`config.mk`:
```
export PLATFORM = ihp-sg13g2
export DESIGN_NAME = instruction_decode_stage_flat
export DESIGN_NICKNAME = d
export VERILOG_FILES = /design/src/rtl/instruction_decode_stage_if.sv /design/src/rtl/instruction_decode_stage.sv /design/src/flat_wrapper.sv
export SDC_FILE = /design/constraint.sdc
export NUM_CORES = 1
export LEC_CHECK = 0
export BUFFER_PORTS_ARGS = -buffer_cell sg13g2_buf_2
export CAP_MARGIN = 30
export CORE_MARGIN = 20
export CORE_UTILIZATION = 61
export CTS_CLUSTER_DIAMETER = 30
export DETAILED_ROUTE_END_ITERATION = 10
export PLACE_DENSITY = 0.89
export SLEW_MARGIN = 20
export SYNTH_ARGS = -nofsm -noshare
export SYNTH_HDL_FRONTEND = slang
export SYNTH_SLANG_ARGS = --single-unit
```
`constraint.sdc`:
```
create_clock -name clk -period 9.8 [get_ports clk]
set_input_delay 1.96 -clock clk [delete_from_list [all_inputs] [get_ports clk]]
set_output_delay 1.96 -clock clk [all_outputs]
set_load 0.01 [all_outputs]
```
`src/rtl/instruction_decode_stage_if.sv`:
```
// Fetch-side and execute-side handshake bundle for the decode stage.
interface instruction_decode_stage_if #(
   parameter int XLEN     = 32,
   parameter int PC_WIDTH = 32
);
   logic                flush;
   logic                in_valid;
   logic                in_ready;
   logic [31:0]         instruction;
   logic [PC_WIDTH-1:0] pc_in;
   logic                out_valid;
   logic                out_ready;
   logic [6:0]          opcode;
   logic [4:0]          rd;
   logic [2:0]          funct3;
   logic [4:0]          rs1_address;
   logic [4:0]          rs2_address;
   logic [6:0]          funct7;
   logic [XLEN-1:0]     immediate;
   logic                opcode_c_mode;
   logic                illegal;
   logic [PC_WIDTH-1:0] pc_out;

   // upstream/downstream environment view
   modport master (
      output flush, in_valid, instruction, pc_in, out_ready,
      input  in_ready, out_valid, opcode, rd, funct3, rs1_address, rs2_address,
             funct7, immediate, opcode_c_mode, illegal, pc_out
   );

   // decode stage view
   modport slave (
      input  flush, in_valid, instruction, pc_in, out_ready,
      output in_ready, out_valid, opcode, rd, funct3, rs1_address, rs2_address,
             funct7, immediate, opcode_c_mode, illegal, pc_out
   );
endinterface

```
`src/rtl/instruction_decode_stage.sv`:
```
// Registered RV32I + RVC-subset decode stage with optional 2-entry skid buffer.
module instruction_decode_stage #(
   parameter int XLEN     = 32,
   parameter int PC_WIDTH = 32,
   parameter bit ENABLE_C = 1'b1,
   parameter bit SKID     = 1'b1
) (
   input logic                       clk,
   input logic                       rst,
   instruction_decode_stage_if.slave bus
);

   typedef struct packed {
      logic [6:0]          opcode;
      logic [4:0]          rd;
      logic [2:0]          funct3;
      logic [4:0]          rs1;
      logic [4:0]          rs2;
      logic [6:0]          funct7;
      logic [XLEN-1:0]     imm;
      logic                c_mode;
      logic                illegal;
      logic [PC_WIDTH-1:0] pc;
   } entry_t;

   entry_t      dec;
   logic [31:0] imm32;
   logic [31:0] w;
   logic [15:0] h;

   entry_t out_q, out_d, skid_q, skid_d;
   logic   out_valid_q, out_valid_d;
   logic   skid_valid_q, skid_valid_d;
   logic   in_ready_q, in_ready_d;
   logic   in_ready, accept, pop;

   // Decode the incoming fetch word; fields not used by a format stay zero.
   always_comb begin
      dec      = '0;
      imm32    = '0;
      w        = bus.instruction;
      h        = bus.instruction[15:0];
      dec.pc   = bus.pc_in;
      if (w[1:0] == 2'b11) begin
         dec.opcode = w[6:0];
         case (w[6:2])
            5'b01101, 5'b00101: begin
               dec.rd = w[11:7];
               imm32  = {w[31:12], 12'b0};
            end
            5'b11011: begin
               dec.rd = w[11:7];
               imm32  = {{11{w[31]}}, w[31], w[19:12], w[20], w[30:21], 1'b0};
            end
            5'b11001, 5'b00000, 5'b00100: begin
               dec.rd     = w[11:7];
               dec.rs1    = w[19:15];
               dec.funct3 = w[14:12];
               imm32      = {{20{w[31]}}, w[31:20]};
            end
            5'b01000: begin
               dec.rs1    = w[19:15];
               dec.rs2    = w[24:20];
               dec.funct3 = w[14:12];
               imm32      = {{20{w[31]}}, w[31:25], w[11:7]};
            end
            5'b11000: begin
               dec.rs1    = w[19:15];
               dec.rs2    = w[24:20];
               dec.funct3 = w[14:12];
               imm32      = {{19{w[31]}}, w[31], w[7], w[30:25], w[11:8], 1'b0};
            end
            5'b01100: begin
               dec.rd     = w[11:7];
               dec.rs1    = w[19:15];
               dec.rs2    = w[24:20];
               dec.funct3 = w[14:12];
               dec.funct7 = w[31:25];
            end
            default: dec.illegal = 1'b1;
         endcase
      end else begin
         // 16-bit word: illegal unless it matches a supported expansion
         dec.c_mode  = 1'b1;
         dec.illegal = 1'b1;
         if (ENABLE_C) begin
            case ({h[1:0], h[15:13]})
               5'b00_010: begin // c.lw -> lw
                  dec.illegal = 1'b0;
                  dec.opcode  = 7'h03;
                  dec.rd      = {2'b01, h[4:2]};
                  dec.rs1     = {2'b01, h[9:7]};
                  dec.funct3  = 3'd2;
                  imm32       = {25'b0, h[5], h[12:10], h[6], 2'b0};
               end
               5'b00_110: begin // c.sw -> sw
                  dec.illegal = 1'b0;
                  dec.opcode  = 7'h23;
                  dec.rs2     = {2'b01, h[4:2]};
                  dec.rs1     = {2'b01, h[9:7]};
                  dec.funct3  = 3'd2;
                  imm32       = {25'b0, h[5], h[12:10], h[6], 2'b0};
               end
               5'b01_000, 5'b01_010: begin // c.addi / c.li -> addi
                  dec.illegal = 1'b0;
                  dec.opcode  = 7'h13;
                  dec.rd      = h[11:7];
                  dec.rs1     = h[14] ? 5'd0 : h[11:7];
                  imm32       = {{27{h[12]}}, h[6:2]};
               end
               5'b01_101: begin // c.j -> jal x0
                  dec.illegal = 1'b0;
                  dec.opcode  = 7'h6F;
                  imm32       = {{21{h[12]}}, h[8], h[10:9], h[6], h[7], h[2], h[11], h[5:3], 1'b0};
               end
               5'b10_100: begin // c.mv / c.add -> add; rs2==0 encodings are not supported
                  if (h[6:2] != 5'd0) begin
                     dec.illegal = 1'b0;
                     dec.opcode  = 7'h33;
                     dec.rd      = h[11:7];
                     dec.rs1     = h[12] ? h[11:7] : 5'd0;
                     dec.rs2     = h[6:2];
                  end
               end
               default: ;
            endcase
         end
      end
      dec.imm = XLEN'($signed(imm32));
   end

   // SKID=1 keeps in_ready purely registered; SKID=0 trades that for one less entry.
   assign in_ready = SKID ? in_ready_q : (!out_valid_q || bus.out_ready);
   assign accept   = bus.in_valid && in_ready && !bus.flush;
   assign pop      = out_valid_q && bus.out_ready;

   // Next-state for the output register and skid entry (FIFO order: skid drains first).
   always_comb begin
      out_d        = out_q;
      skid_d       = skid_q;
      out_valid_d  = out_valid_q;
      skid_valid_d = skid_valid_q;
      if (bus.flush) begin
         out_valid_d  = 1'b0;
         skid_valid_d = 1'b0;
      end else if (SKID) begin
         if (!out_valid_q || pop) begin
            if (skid_valid_q) begin
               out_d        = skid_q;
               out_valid_d  = 1'b1;
               skid_valid_d = 1'b0;
            end else begin
               out_valid_d = accept;
               if (accept) out_d = dec;
            end
         end else if (accept) begin
            skid_d       = dec;
            skid_valid_d = 1'b1;
         end
      end else begin
         if (accept) begin
            out_d       = dec;
            out_valid_d = 1'b1;
         end else if (pop) begin
            out_valid_d = 1'b0;
         end
      end
      in_ready_d = !skid_valid_d;
   end

   // State registers; reset clears all held entries and data outputs.
   always_ff @(posedge clk or posedge rst) begin
      if (rst) begin
         out_q        <= '0;
         skid_q       <= '0;
         out_valid_q  <= 1'b0;
         skid_valid_q <= 1'b0;
         in_ready_q   <= 1'b1;
      end else begin
         out_q        <= out_d;
         skid_q       <= skid_d;
         out_valid_q  <= out_valid_d;
         skid_valid_q <= skid_valid_d;
         in_ready_q   <= in_ready_d;
      end
   end

   assign bus.in_ready      = in_ready;
   assign bus.out_valid     = out_valid_q;
   assign bus.opcode        = out_q.opcode;
   assign bus.rd            = out_q.rd;
   assign bus.funct3        = out_q.funct3;
   assign bus.rs1_address   = out_q.rs1;
   assign bus.rs2_address   = out_q.rs2;
   assign bus.funct7        = out_q.funct7;
   assign bus.immediate     = out_q.imm;
   assign bus.opcode_c_mode = out_q.c_mode;
   assign bus.illegal       = out_q.illegal;
   assign bus.pc_out        = out_q.pc;

endmodule

```
`src/flat_wrapper.sv`:
```
// flat-port wrapper written by rule: the top's interface ports become plain ports
module instruction_decode_stage_flat 
#(
   parameter int XLEN     = 32,
   parameter int PC_WIDTH = 32,
   parameter bit ENABLE_C = 1'b1,
   parameter bit SKID     = 1'b1
)
  (clk, rst, bus_flush, bus_in_valid, bus_instruction, bus_pc_in, bus_out_ready, bus_in_ready, bus_out_valid, bus_opcode, bus_rd, bus_funct3, bus_rs1_address, bus_rs2_address, bus_funct7, bus_immediate, bus_opcode_c_mode, bus_illegal, bus_pc_out);
  instruction_decode_stage_if #(.XLEN(XLEN), .PC_WIDTH(PC_WIDTH)) bus_i ();
  input logic clk;
  input logic rst;
  input wire logic [$bits(bus_i.flush)-1:0] bus_flush;
  input wire logic [$bits(bus_i.in_valid)-1:0] bus_in_valid;
  input wire logic [$bits(bus_i.instruction)-1:0] bus_instruction;
  input wire logic [$bits(bus_i.pc_in)-1:0] bus_pc_in;
  input wire logic [$bits(bus_i.out_ready)-1:0] bus_out_ready;
  output wire logic [$bits(bus_i.in_ready)-1:0] bus_in_ready;
  output wire logic [$bits(bus_i.out_valid)-1:0] bus_out_valid;
  output wire logic [$bits(bus_i.opcode)-1:0] bus_opcode;
  output wire logic [$bits(bus_i.rd)-1:0] bus_rd;
  output wire logic [$bits(bus_i.funct3)-1:0] bus_funct3;
  output wire logic [$bits(bus_i.rs1_address)-1:0] bus_rs1_address;
  output wire logic [$bits(bus_i.rs2_address)-1:0] bus_rs2_address;
  output wire logic [$bits(bus_i.funct7)-1:0] bus_funct7;
  output wire logic [$bits(bus_i.immediate)-1:0] bus_immediate;
  output wire logic [$bits(bus_i.opcode_c_mode)-1:0] bus_opcode_c_mode;
  output wire logic [$bits(bus_i.illegal)-1:0] bus_illegal;
  output wire logic [$bits(bus_i.pc_out)-1:0] bus_pc_out;
  assign bus_i.flush = bus_flush;
  assign bus_i.in_valid = bus_in_valid;
  assign bus_i.instruction = bus_instruction;
  assign bus_i.pc_in = bus_pc_in;
  assign bus_i.out_ready = bus_out_ready;
  assign bus_in_ready = bus_i.in_ready;
  assign bus_out_valid = bus_i.out_valid;
  assign bus_opcode = bus_i.opcode;
  assign bus_rd = bus_i.rd;
  assign bus_funct3 = bus_i.funct3;
  assign bus_rs1_address = bus_i.rs1_address;
  assign bus_rs2_address = bus_i.rs2_address;
  assign bus_funct7 = bus_i.funct7;
  assign bus_immediate = bus_i.immediate;
  assign bus_opcode_c_mode = bus_i.opcode_c_mode;
  assign bus_illegal = bus_i.illegal;
  assign bus_pc_out = bus_i.pc_out;
  instruction_decode_stage #(.XLEN(XLEN), .PC_WIDTH(PC_WIDTH), .ENABLE_C(ENABLE_C), .SKID(SKID)) u_core (.clk(clk), .rst(rst), .bus(bus_i));
endmodule
```
==> flow_results.org, run 1 <==
** Worst hold path
- Hold WC Path Type :: reg2reg
- The worst hold path begins at u_core.bus.funct7[3]$_DFFE_PP0P_.

** Clock network
- TritonCTS built the clock tree.
- Post-CTS timing repair inserted 0 buffers for setup.
- Once the clock tree was built, the resizer swapped 0 gates to a different size.
- TritonCTS created 49 clock buffers.
- CTS built an H-tree with a depth of 5.
- Clock latency on the worst-skew pair :: ~0.37 ns
- In this run, post-CTS hold repair placed 0 buffers.
- Root buffer cell :: buf_8
- Clock Tree Buf Depth :: 3
- CTS clk-pin slew, worst paths :: approximately 0.03 ns
- Count of clock tree sinks :: roughly 200

** Synthesis
- Complex-gate fraction of the synthesized area :: between 15 and 20%
- The number of nets in the synthesized netlist is approximately 1100.
- Xor/xnor cell area share of the yosys netlist :: less than 1%
- A synthesized cell averages 17.6 um2.
- After synthesis the cells add up to around 18000 um2.
- For this run, the number of Yosys warnings is 1.
- Of the total synthesized cell area, the portion taken by AND, OR, NAND and NOR gates is roughly 16%.
- Combinational family with the most area after synthesis :: compound AO/OA/AOI/OAI gates
- Post-Synthesis Cells :: between 1000 and 1500
- FF+latch count, synth :: 197
- The most used flip-flop cell after synthesis is dfrbpq_1.
- Sequential cells were found to cover between 50% and 60% of the synthesized design area.
- After synthesis, the share of cell area in mux cells is 4.11%.
- After synthesis, the netlist uses 35 different library cells.

** Power
- Summed over all cells, the static leakage comes to roughly 650 nW.
- Max VDD drop :: 1210 uV
- Pwr dens :: between 100 and 150 nW/um2

** Run
- Max-cap violations :: 0

** Detailed routing
- For this run, the detailed router's first-pass iteration total came to 5.
- Dividing the detail-routed wire length by the instance count gives between 30 and 40 um.
- Count of routing violations after the opening detailed-route iteration :: ~600
- In this run the top signal layer used is Metal5.
- Summing over every cut layer, the via total after detailed routing is roughly 8600.
- Using the TritonRoute via totals, the vias-per-cell ratio works out to 6.71.
- Wires add up to slightly above 40000 um.
- Once detail routing completed, the nets flagged for antenna violations numbered 0.
- Detailed routing placed a total of 18300 um of wire on Metal3.
- For this run, design rule violations remaining after detail routing come to 0.
- Wire segments on Metal4 add up to between 2000 and 2500 um in the final route.
- After detailed routing, the wire length on Metal2 is slightly above 20000 um.

** Setup path
- Nature of the critical path endpoint :: flip-flop
- Worst Path Buf+Inv :: 7
- Grouping stages by cell kind, the critical path spends the most delay in buffers and inverters.
- Max stage delay on crit path :: around 0.4 ns
- The worst setup path is of the in2reg kind.
- Of all nets on the critical path, the largest fanout is 8.
- By instance count, the cell type seen most on the critical path is buf_1.
- Data on the critical path is required at its endpoint by roughly 10 ns.
- Launch instance of the worst register-to-register path :: u_core.skid_valid_q$_DFF_PP0_
- The critical path goes through buf_2 > nand2b_2 > a221oi_1 > buf_1 > buf_1 > buf_1 > buf_1 > buf_1 > buf_1 > nor2_1 > a21oi_1.
- In this run the worst setup path begins at bus_in_valid.
- The worst setup path is launched from a primary input.
- Data on the critical path arrives at its endpoint at roughly 3.8 ns.
- Slowest CP cell :: a221oi_1

** Placed design
- Number of cells in the design after placement :: 1233
- Buffers placed on the I/O ports in this run total ~170.
- The HPWL after detailed placement is roughly 30000 um.
- Weighted congestion reported at the end of routability-driven placement :: roughly 0.53

** Timing
- After layout, the worst path uses between 30% and 40% of the clock period.
- Summed over all failing endpoints, the final setup total negative slack is 0 ns.
- Final number of setup-violating endpoints :: 0
- Final worst clock skew :: around 0.0050 ns
- Slew Limit Headroom :: between 60% and 70%
- The number of max-slew violations in the final report was 0.
- The hold violation total from the final report was 0.
- Number of max-fanout violations in the final report :: 1
- Static timing analysis puts the maximum clock frequency at ~0.28 GHz.
- RSZ-0062 raised after global routing :: false
- Subtracting the final worst setup slack from the clock period gives about 3.5 ns.
- Slew of the pin with the lowest slew margin :: 0.901 ns

** GRT
- The first global-routing pass estimated ~62000 um of wire.
- Number of antenna violations at the first check in global routing :: 0
- GRT Residual Overflow :: 0
- Maximum number of pins on one net before global-route repair :: 17
- Number of global-route vias before repair :: 8924
- GR Util All Layers :: a little under an eighth

** Die
- The floorplan step defined a die boundary enclosing roughly 45000 um2.
- Measured along the y axis, the die boundary spans 212 um.
- In this run the horizontal extent of the chip is roughly 210 um.
- between 150 and 200 I/O pins were placed.
- Row generation in the floorplan step produced 44 rows.
- Tap cell count :: 0
- In this run the standard cell core region covers ~29000 um2.
- Once the floorplan was initialized, standard cells occupied a little under two thirds of the core.

** Run status
- The final reports fail on max-fanout violations.
- Status :: complete, but fails checks

** Layout
- Signed area change from the synthesized netlist to the final layout :: 15.1%
- Sequential cell area :: just under 10000 um2
- Layout cell share with drive strength beyond 1 :: 19.0%
- The number of antenna diodes in the final layout is 0.
- Summing all multi-input logic gate instances after layout gives ~6900 um2.
- Fin nets :: around 1400
- Final instance count without filler cells :: 1287
- Filler Cell Count :: about 1200
## where the power goes
part	internal (mW)	switching [mW]
logic	0.0970	0.124
clock network	0.486	0.246
registers	1.24	0.0458
## kinds of logic (layout without fill, tap and decap cells)
group | after synthesis | after routing
xor+xnor | 1 | 1
flops | 197 | 197
compound gates | 324 | 324
mux | 41 | 41
buf+inv | 149 | 410
simple gates | 314 | 314
## placed cells by master, fill, tap and decap left out, drive strengths merged, types with 13 or more instances in the layout
| cell | synthesis | layout |
|---|---|---|
| nand2 | 106 | 106 |
| nor4 | 13 | 13 |
| buf | 98 | 354 |
| nor2 | 50 | 50 |
| a21o | 21 | 21 |
| inv | 51 | 56 |
| o21ai | 113 | 113 |
| a21oi | 114 | 114 |
| and2 | 56 | 56 |
| mux2 | 41 | 41 |
| a221oi | 20 | 20 |
| nor3 | 32 | 32 |
| a22oi | 56 | 56 |
| dfrbpq | 197 | 197 |
## registers in the layout (all words and copies together) (netlist names)
signal and cells:
u_core.bus.rs1_address 5, u_core.skid_valid_q 1, u_core.skid_q 97, u_core.bus.funct3 3, u_core.bus.opcode 6, u_core.bus.in_ready 1, u_core.bus.immediate 32, u_core.bus.out_valid 1
u_core.bus.rd 5, u_core.bus.opcode_c_mode 1, u_core.bus.illegal 1, u_core.bus.rs2_address 5, u_core.bus.pc_out 32, u_core.bus.funct7 7
## metal layers
metal   track usage, %  vias up
Metal1               -     4239
Metal2            29.1     4038
Metal3            19.0      354
Metal4           0.453        5
Metal5               0        -
## metrics by stage
| stage | worst slack, ns | total power [mW] | hold WS, ns | cell area [um2] | utilization (%) |
|---|---|---|---|---|---|
| floorplan | 4.29 | 1.43 | 0.261 | 18100 | - |
| global placement | 6.06 | 1.50 | 0.271 | 19300 | 67.5 |
| detailed placement | 5.95 | 1.51 | 0.275 | 19300 | 67.5 |
| CTS | 6.32 | 2.25 | 0.283 | 20800 | 72.9 |
| global route | 6.12 | 2.31 | 0.293 | 20800 | 72.9 |
| finish | 6.27 | 2.24 | 0.283 | 20800 | 72.9 |
## worst min-delay path, cell delays in order, from the launching register on
cell and delay (ns):
dfrbpq_1 0.18, nand2_1 0.04, o21ai_1 0.04
## worst paths after layout
check / endpoint / slack, ns / cells after the start
worst min register to register: u_core.bus.funct7[3]$_DFFE_PP0P_ / 0.28 / 2
worst max-delay path: u_core.bus.pc_out[2]$_DFFE_PP0P_ / 6.27 / 11
worst max register to register: u_core.bus.pc_out[2]$_DFFE_PP0P_ / 7.62 / 10
min in group asynchronous: u_core.skid_q[5]$_DFFE_PP0P_ / 1.91 / 2
max in group asynchronous: u_core.skid_q[16]$_DFFE_PP0P_ / 6.81 / 6
worst min-delay path: u_core.bus.funct7[3]$_DFFE_PP0P_ / 0.28 / 2
## final cells by class
| type | count | share of cell area (%) |
|---|---|---|
| clock inverters | 5 | 0.131 |
| inverters | 51 | 1.34 |
| flip-flops and latches | 197 | 46.3 |
| multi-input cells | 680 | 32.9 |
| clock buffers | 49 | 7.22 |
| repair buffers | 305 | 12.1 |
## Yosys cell counts (3+ instances only)
cell type / count / area share, %
and4_1: 3 / 0.24
buf_1: 28 / 1.1
a22oi_1: 56 / 3.4
nand2_2: 4 / 0.24
and3_1: 12 / 0.84
a21oi_1: 108 / 5.4
or3_1: 4 / 0.28
nor4_2: 11 / 1.3
and2_1: 56 / 2.8
mux2_1: 41 / 4.1
buf_8: 24 / 3.1
a21o_1: 21 / 1.5
buf_4: 18 / 1.4
inv_1: 50 / 1.5
nand3b_1: 3 / 0.21
buf_2: 27 / 1.4
dfrbpq_1: 197 / 53
or2_1: 6 / 0.30
nor3_1: 30 / 1.5
nand3_1: 11 / 0.55
a21oi_2: 6 / 0.48
nor2_1: 48 / 1.9
nand2b_1: 10 / 0.50
nand2_1: 102 / 4.1
nor2b_1: 6 / 0.30
a221oi_1: 20 / 1.6
o21ai_1: 113 / 5.7
No activity file was read; power rests on OpenSTA's default activity.
==> run 2: changes to the inputs <==
--- a/config.mk
+++ b/config.mk
@@ -8,10 +8,10 @@
 export BUFFER_PORTS_ARGS = -buffer_cell sg13g2_buf_2
 export CAP_MARGIN = 30
 export CORE_MARGIN = 20
-export CORE_UTILIZATION = 61
+export CORE_UTILIZATION = 57
 export CTS_CLUSTER_DIAMETER = 30
 export DETAILED_ROUTE_END_ITERATION = 10
-export PLACE_DENSITY = 0.89
+export PLACE_DENSITY = 0.84
 export SLEW_MARGIN = 20
 export SYNTH_ARGS = -nofsm -noshare
 export SYNTH_HDL_FRONTEND = slang
==> constraint.sdc (replaced) <==
create_clock -name clk -period 3.6 [get_ports clk]
set_input_delay 0.72 -clock clk [delete_from_list [all_inputs] [get_ports clk]]
set_output_delay 0.72 -clock clk [all_outputs]
set_load 0.01 [all_outputs]
==> flow_results.org, run 2 (synthesized netlist as in run 1, its figures left out) <==
** Setup path
- The critical path arrival came to 2.28 ns (was 3.77 ns).
- Kind of launch point of the worst setup path :: primary input (unchanged)
- The critical path data required time was 3.84 ns (was 10.04 ns).
- Register-to-register setup slack :: 1.73 ns (was 7.62 ns)
- Worst-path maximum fanout :: 8 (unchanged)
- The type of element capturing the critical path is a flip-flop (unchanged).
- Critical path class :: in2reg (unchanged)

** Placed design
- Placed wire-length estimate after detailed placement :: 31200 um (was 30800 um)
- IO Port Bufs :: 168 (unchanged)
- Weighted congestion reported at the end of routability-driven placement :: 0.548 (was 0.533)
- Dpl cell area :: 19300 um2 (about the same)

** Layout
- The final antenna diode count came to 0 (unchanged).
- Register with the most flip-flops :: u_core.skid_q (unchanged)
- Sequential cell area :: 9650 um2 (unchanged)
- The growth of design area from synthesis to finish came to 15.2% (was 15.1%).
- The number of nets in the finished design was 1355 (was 1353).
- Number of flip-flops under the largest register name :: 97 (unchanged)
- The most common cell after layout, fill and taps aside was dfrbpq_1 (unchanged).
- The multi-input logic area came to 6850 um2 (unchanged).
- The post-route standard cell area excluding fillers is 20900 um2 (was 20800 um2).
- Filler Cell Count :: 1436 (was 1212)
- The share of layout cells above drive strength 1 came to 19.1% (was 19.0%).
- Highest-count cells in the layout ignoring fill and taps :: dfrbpq_1 (197), buf_2 (169), buf_1 (138), o21ai_1 (113), a21oi_1 (108) (was dfrbpq_1 (197), buf_2 (168), buf_1 (137), o21ai_1 (113), a21oi_1 (108))

** Power
- Max VDD drop :: 4370 uV (was 1210 uV)
- Pwr dens :: 293 nW/um2 (was 108 nW/um2)
- The reported leakage power is 776 nW (was 646 nW).

** Detailed routing
- The starting DRC count in detailed routing is 484 (was 598).
- The number of design rule violations left after detail routing is 0 (unchanged).
- The first-pass detailed-route iteration total is 4 (was 5).
- Total number of vias :: 8562 (was 8636)
- ANT nets after route :: 0 (unchanged)
- The aggregate routed wire length is 40300 um (was 40500 um).
- Via count normalized by instance count :: 6.64 (was 6.71)
- Wire length per cell :: 31.2 um (was 31.5 um)

** GRT
- Number of global-route vias before repair :: 8799 (was 8924)
- Metal2 usage in global routing :: 27.2% (was 29.1%)
- Maximum number of pins on one net before global-route repair :: 17 (unchanged)
- The wire length of the first global-routing pass was 61700 um (was 61900 um).
- The number of antenna violations at the first check in global routing came to 0 (unchanged).
- The Metal3 track demand over resource in global routing was 18.0% (was 19.0%).
- GRT Max-Usage Layer :: Metal2 (unchanged)
- The total overflow reported by the global router is 0 (unchanged).
- The total routing resource utilization after global routing came to 11.1% (was 11.8%).
- Global-route track usage on Metal4 :: 0.138% (was 0.453%)

** Timing
- The slew at the pin with the worst max-slew slack is 0.580 ns (was 0.901 ns).
- The hold violation total from the final report came to 0 (unchanged).
- The final sum of negative setup slack is 0 ns (unchanged).
- Final max-slew violation count :: 0 (unchanged)
- Final number of setup-violating endpoints :: 0 (unchanged)
- Of the available clock period, the critical path in the final layout requires a little under three fifths.
- Fmax :: just under 0.5 GHz
- The setup skew after layout is 0.00490 ns (was 0.00500 ns).
- Time the worst path needs with I/O delays and setup :: just over 2 ns
- RSZ-0062 raised after global routing :: false (unchanged)
- Number of max-fanout violations in the final report :: 1 (unchanged)
- The worst slew margin relative to its limit was 76.9% (was 64.1%).

** Die
- Tap cell count :: 0 (unchanged)
- The height of the die was 218 um (was 212 um).
- The initial standard-cell utilization of the core was 58.6% (was 63.4%).
- IO Pins :: 169 (unchanged)
- The site row count came to 46 (was 44).
- The chip width is 218 um (was 212 um).
- The core footprint is 30900 um2 (was 28600 um2).
- Die Area :: 47600 um2 (was 45100 um2)

** Clock network
- Root buffer cell :: buf_8 (unchanged)
- The deepest level of the CTS H-tree was 5 (unchanged).
- Post-CTS Hold Fix Bufs :: 0 (unchanged)
- Post-CTS Repair Setup Buffers :: 0 (unchanged)
- CTS tree :: built (unchanged)
- Clock Tree Buf Depth :: 3 (unchanged)
- The total CTS buffers is 49 (unchanged).
- CTS clk-pin slew, worst paths :: 0.03 ns (about the same)
- The clock latency of the later-clocked register in the worst-skew pair came to 0.38 ns (was 0.37 ns).
- Count of cells resized by post-cts repair :: 0 (unchanged)
- The total clock sinks is 197 (unchanged).

** Run
- Max-cap violations :: 0 (unchanged)

** Run status
- Violated checks: max-fanout violations (unchanged).
- Status: complete, but fails checks (unchanged).

** Worst hold path
- The type of the most critical hold path was reg2reg (unchanged).
run 2: cell count changes in the layout (fill, tap and decap cells not counted), sizes merged:
cell  before  now
buf      354  356
run 2: where the power goes:
group / internal, mW / switching, mW
sequential: 3.39 / 0.120
clock: 1.32 / 0.670
combinational: 0.265 / 0.338
run 2: critical path, cell delays in order:
cell,delay (ns)
buf_2,0.06
nand2b_2,0.08
a221oi_1,0.49
buf_2,0.25
buf_1,0.18
buf_1,0.18
buf_1,0.19
nor2_1,0.07
a21oi_1,0.07
run 2: cell type report:
cell class	instances	area share, %
inverter	51	1.35
sequential	197	46.3
timing repair buffer	307	12.2
multi-input combinational	680	32.9
clock buffer	49	7.21
clock inverter	5	0.131
run 2: per-layer routing:
layer / part of all wire [%] / routed length (um)
Metal3: 47 / 18800
Metal2: 49 / 19700
Metal5: 0 / 0
Metal4: 4.3 / 1740
run 2: worst paths after layout:
check	startpoint	end	cells after the start
max	bus_in_valid	u_core.bus.pc_out[1]$_DFFE_PP0P_	9
min	u_core.bus.funct7[0]$_DFFE_PP0P_	u_core.bus.funct7[0]$_DFFE_PP0P_	2
max reg2reg	u_core.bus.in_ready$_DFF_PP1_	u_core.bus.pc_out[1]$_DFFE_PP0P_	8
min reg2reg	u_core.bus.funct7[0]$_DFFE_PP0P_	u_core.bus.funct7[0]$_DFFE_PP0P_	2
max in group asynchronous	rst	u_core.bus.rs2_address[1]$_DFFE_PP0P_	6
min in group asynchronous	rst	u_core.skid_q[2]$_DFFE_PP0P_	2
run 2: per-stage QoR:
stage | power, mW | setup slack, ns | util [%] | hold WS, ns | std cells
after CTS | 6.11 | 1.58 | 67.5 | 0.285 | 1289
after detailed placement | 4.13 | 1.21 | 62.6 | 0.278 | 1235
final | 6.11 | 1.56 | 67.5 | 0.283 | 1289
after global placement | 4.09 | 1.31 | 62.6 | 0.271 | 1235
after floorplan | 3.88 | 0.976 | - | 0.261 | 1026
after global routing | 6.29 | 1.43 | 67.5 | 0.297 | 1289
==> run 3: changes to the inputs <==
--- a/config.mk
+++ b/config.mk
@@ -8,10 +8,10 @@
 export BUFFER_PORTS_ARGS = -buffer_cell sg13g2_buf_2
 export CAP_MARGIN = 30
 export CORE_MARGIN = 20
-export CORE_UTILIZATION = 57
+export CORE_UTILIZATION = 52
 export CTS_CLUSTER_DIAMETER = 30
 export DETAILED_ROUTE_END_ITERATION = 10
-export PLACE_DENSITY = 0.84
+export PLACE_DENSITY = 0.81
 export SLEW_MARGIN = 20
 export SYNTH_ARGS = -nofsm -noshare
 export SYNTH_HDL_FRONTEND = slang
==> constraint.sdc (replaced) <==
create_clock -name clk -period 1.8 [get_ports clk]
set_input_delay 0.36 -clock clk [delete_from_list [all_inputs] [get_ports clk]]
set_output_delay 0.36 -clock clk [all_outputs]
set_load 0.01 [all_outputs]
==> flow_results.org, run 3 (synthesized netlist as in run 1, its figures left out) <==
** Die
- The number of tap cells inserted was 0 (unchanged).
- Overall die width :: 227 um (was 218 um)
- Vertical die dimension :: 227 um (was 218 um)
- The overall die area came to 51300 um2 (was 47600 um2).
- The core footprint came to 33800 um2 (was 30900 um2).
- Number of rows created at floorplan :: 48 (was 46)
- The initial standard-cell utilization of the core came to 53.6% (was 58.6%).
- The number of ports placed on the die boundary was 169 (unchanged).

** GRT
- The maximum number of pins on one net before global-route repair came to 17 (unchanged).
- Number of global-route vias before repair :: 8725 (was 8799)
- The total routing resource utilization after global routing came to 10.3% (was 11.1%).
- Number of antenna violations at the first check in global routing :: 0 (unchanged)
- GRT Residual Overflow :: 0 (unchanged)
- The wire length of the first global-routing pass came to 61000 um (was 61700 um).

** Detailed routing
- DRC violation count after routing :: 0 (unchanged)
- The aggregate routed wire length is 40000 um (was 40300 um).
- Wire length per cell :: 30.3 um (was 31.2 um)
- Via count normalized by instance count :: 6.54 (was 6.64)
- The via count came to 8636 (was 8562).
- Count of routing violations after the opening detailed-route iteration :: 447 (was 484)
- Detailed Routing Iterations Pass 1 :: 5 (was 4)
- ANT nets after route :: 0 (unchanged)

** Worst hold path
- The destination of the worst hold path is u_core.bus.out_valid$_DFFE_PP0P_ (was u_core.bus.funct7[0]$_DFFE_PP0P_).
- Min-delay src :: bus_flush (was u_core.bus.funct7[0]$_DFFE_PP0P_)
- Depth of the worst hold-timing path :: 2 (unchanged)
- Hold WC Path Type :: in2reg (was reg2reg)

** Placed design
- Placed wire-length estimate after detailed placement :: 31600 um (was 31200 um)
- Number of cells in the design after placement :: 1266 (was 1235)
- The number of buffers added on ports came to 168 (unchanged).
- Weighted congestion reported at the end of routability-driven placement :: 0.553 (was 0.548)

** Setup path
- The worst reg2reg path startpoint was u_core.bus.in_ready$_DFF_PP1_ (unchanged).
- The worst reg2reg path depth was 7 (was 8).
- The worst-path maximum fanout came to 8 (unchanged).
- The critical path's largest stage delay is 0.23 ns (was 0.49 ns).
- Nature of the critical path endpoint :: flip-flop (unchanged)
- The end of the worst register-to-register path is u_core.bus.immediate[26]$_DFFE_PP0P_ (was u_core.bus.pc_out[1]$_DFFE_PP0P_).
- Top Family by Delay on Critical Path :: simple AND/OR/NAND/NOR gates (was buffers and inverters)
- Critical path class :: reg2reg (was in2reg)
- The critical path arrival was 1.69 ns (was 2.28 ns).
- The number of stages on the worst setup path came to 7 (was 9).
- Kind of launch point of the worst setup path :: flip-flop (was primary input)
- Slowest CP cell :: buf_1 (was a221oi_1)
- The setup slack of the worst register-to-register path was 0.35 ns (was 1.73 ns).
- Series of cell instances along the critical path :: nand2b_2 > and2_1 > or3_1 > buf_1 > buf_1 > nand2_1 > a22oi_1 (was buf_2 > nand2b_2 > a221oi_1 > buf_2 > buf_1 > buf_1 > buf_1 > nor2_1 > a21oi_1)
- The number of buffers and inverters on the critical path was 2 (was 5).
- The library cell appearing most often on the critical path was buf_1 (unchanged).
- The critical path data required time is 2.03 ns (was 3.84 ns).

** Timing
- Accumulated negative setup slack :: 0 ns (unchanged)
- The setup skew after layout was 0.00733 ns (was 0.00490 ns).
- The number of setup violations in the final report came to 0 (unchanged).
- RSZ-0062 raised after global routing: false (unchanged).
- The number of max-slew violations in the final report is 0 (unchanged).
- Number of max-fanout violations in the final report :: 1 (unchanged)
- Derived from the worst setup path, the maximum achievable clock frequency is around 0.69 GHz.
- Final hold violation count :: 0 (unchanged)
- The slew at the pin with the worst max-slew slack came to 0.344 ns (was 0.580 ns).
- Time the worst path needs with I/O delays and setup :: 1.45 ns
- Slew Limit Headroom :: 86.3% (was 76.9%)
- In the finished design, the share of the clock period the worst path needs comes to roughly four fifths.

** Clock network
- Post-CTS Repair Setup Buffers :: 0 (unchanged)
- The maximum clock path buffer count came to 3 (unchanged).
- Clock latency on the worst-skew pair :: 0.38 ns (about the same)
- Number of buffers inserted during clock tree synthesis :: 49 (unchanged)
- Root buffer cell :: buf_8 (unchanged)
- The number of buffers inserted for hold repair after clock tree synthesis came to 0 (unchanged).
- Count of clock tree sinks :: 197 (unchanged)
- The deepest level of the CTS H-tree came to 5 (unchanged).
- The number of cells upsized or downsized after cts was 0 (unchanged).
- The clock slew at the register clock pins of the worst setup and hold paths is 0.03 ns (about the same).
- CTS tree :: built (unchanged)

** Layout
- The final antenna diode count was 0 (unchanged).
- Filler Cell Count :: 1666 (was 1436)
- The growth of design area from synthesis to finish was 16.9% (was 15.2%).
- Highest-count cells in the layout ignoring fill and taps: dfrbpq_1 (197), buf_2 (184), buf_1 (148), o21ai_1 (113), a21oi_1 (108) (was dfrbpq_1 (197), buf_2 (169), buf_1 (138), o21ai_1 (113), a21oi_1 (108)).
- The number of standard cells in the final layout excluding fillers is 1320 (was 1289).
- The number of nets in the finished design was 1386 (was 1355).
- Number of flip-flops under the largest register name :: 97 (unchanged)
- The most common cell after layout, fill and taps aside is dfrbpq_1 (unchanged).
- The register containing the most flip-flops in the final layout is u_core.skid_q (unchanged).
- Layout cell share with drive strength beyond 1 :: 20.2% (was 19.1%)

** Run
- The number of maximum-capacitance constraint violations came to 0 (unchanged).

** Run status
- Status: complete, but fails checks (unchanged).
- Violated checks :: max-fanout violations (unchanged)

** Power
- Pwr dens :: 578 nW/um2 (was 293 nW/um2)
- The reported leakage power came to 939 nW (was 776 nW).
- The maximum VDD drop came to 17800 uV (was 4370 uV).
run 3: metrics by stage:
| stage | util, % | hold slack, ns | power, mW | setup slack, ns | cell area [um2] |
|---|---|---|---|---|---|
| 6_report | 62.6 | 0.156 | 12.2 | 0.347 | 21200 |
| 5_1_grt | 62.6 | 0.133 | 12.6 | 0.205 | 21200 |
| 4_1_cts | 62.6 | 0.143 | 12.3 | 0.359 | 21200 |
| 3_5_place_dp | 58.1 | 0.275 | 8.27 | 0.171 | 19600 |
| 3_3_place_gp | 58.1 | 0.271 | 8.21 | 0.189 | 19600 |
| 2_1_floorplan | - | 0.261 | 7.74 | 0.368 | 18100 |
run 3: where the power goes:
group	internal, mW	switching, mW
sequential	6.78	0.241
clock	2.65	1.36
combinational	0.547	0.658
total	9.97	2.26
run 3: cell type report:
type	instances	area (um2)	share of cell area [%]
Sequential cell	197	9650	45.6
Timing Repair Buffer	338	2840	13.4
Clock inverter	5	27.2	0.129
Inverter	51	285	1.35
Multi-Input combinational cell	680	6850	32.4
Clock buffer	49	1500	7.11
run 3: worst register-to-register path: stages (launching register included):
cell and delay (ns):
dfrbpq_1 0.21, nand2b_2 0.13, and2_1 0.12, or3_1 0.22
buf_1 0.24, buf_1 0.20, nand2_1 0.08, a22oi_1 0.10
run 3: worst max path at each step:
stage | to | slack (ns) | from
after floorplan | u_core.bus.funct3[0]$_DFFE_PP0P_ | 0.37 | rst
after global placement | u_core.skid_q[41]$_DFFE_PP0P_ | 0.19 | bus_instruction[1]
after detailed placement | u_core.skid_q[41]$_DFFE_PP0P_ | 0.17 | bus_instruction[1]
after CTS | u_core.bus.immediate[26]$_DFFE_PP0P_ | 0.36 | u_core.bus.in_ready$_DFF_PP1_
after global routing | u_core.bus.immediate[26]$_DFFE_PP0P_ | 0.20 | u_core.bus.in_ready$_DFF_PP1_
final | u_core.bus.immediate[26]$_DFFE_PP0P_ | 0.35 | u_core.bus.in_ready$_DFF_PP1_
run 3: metal layers:
layer,track usage (%),wire (um),vias up
Metal5,0,25,-
Metal4,0.257,1820,2
Metal1,-,-,4311
Metal3,17.3,18900,301
Metal2,24.2,19300,4022
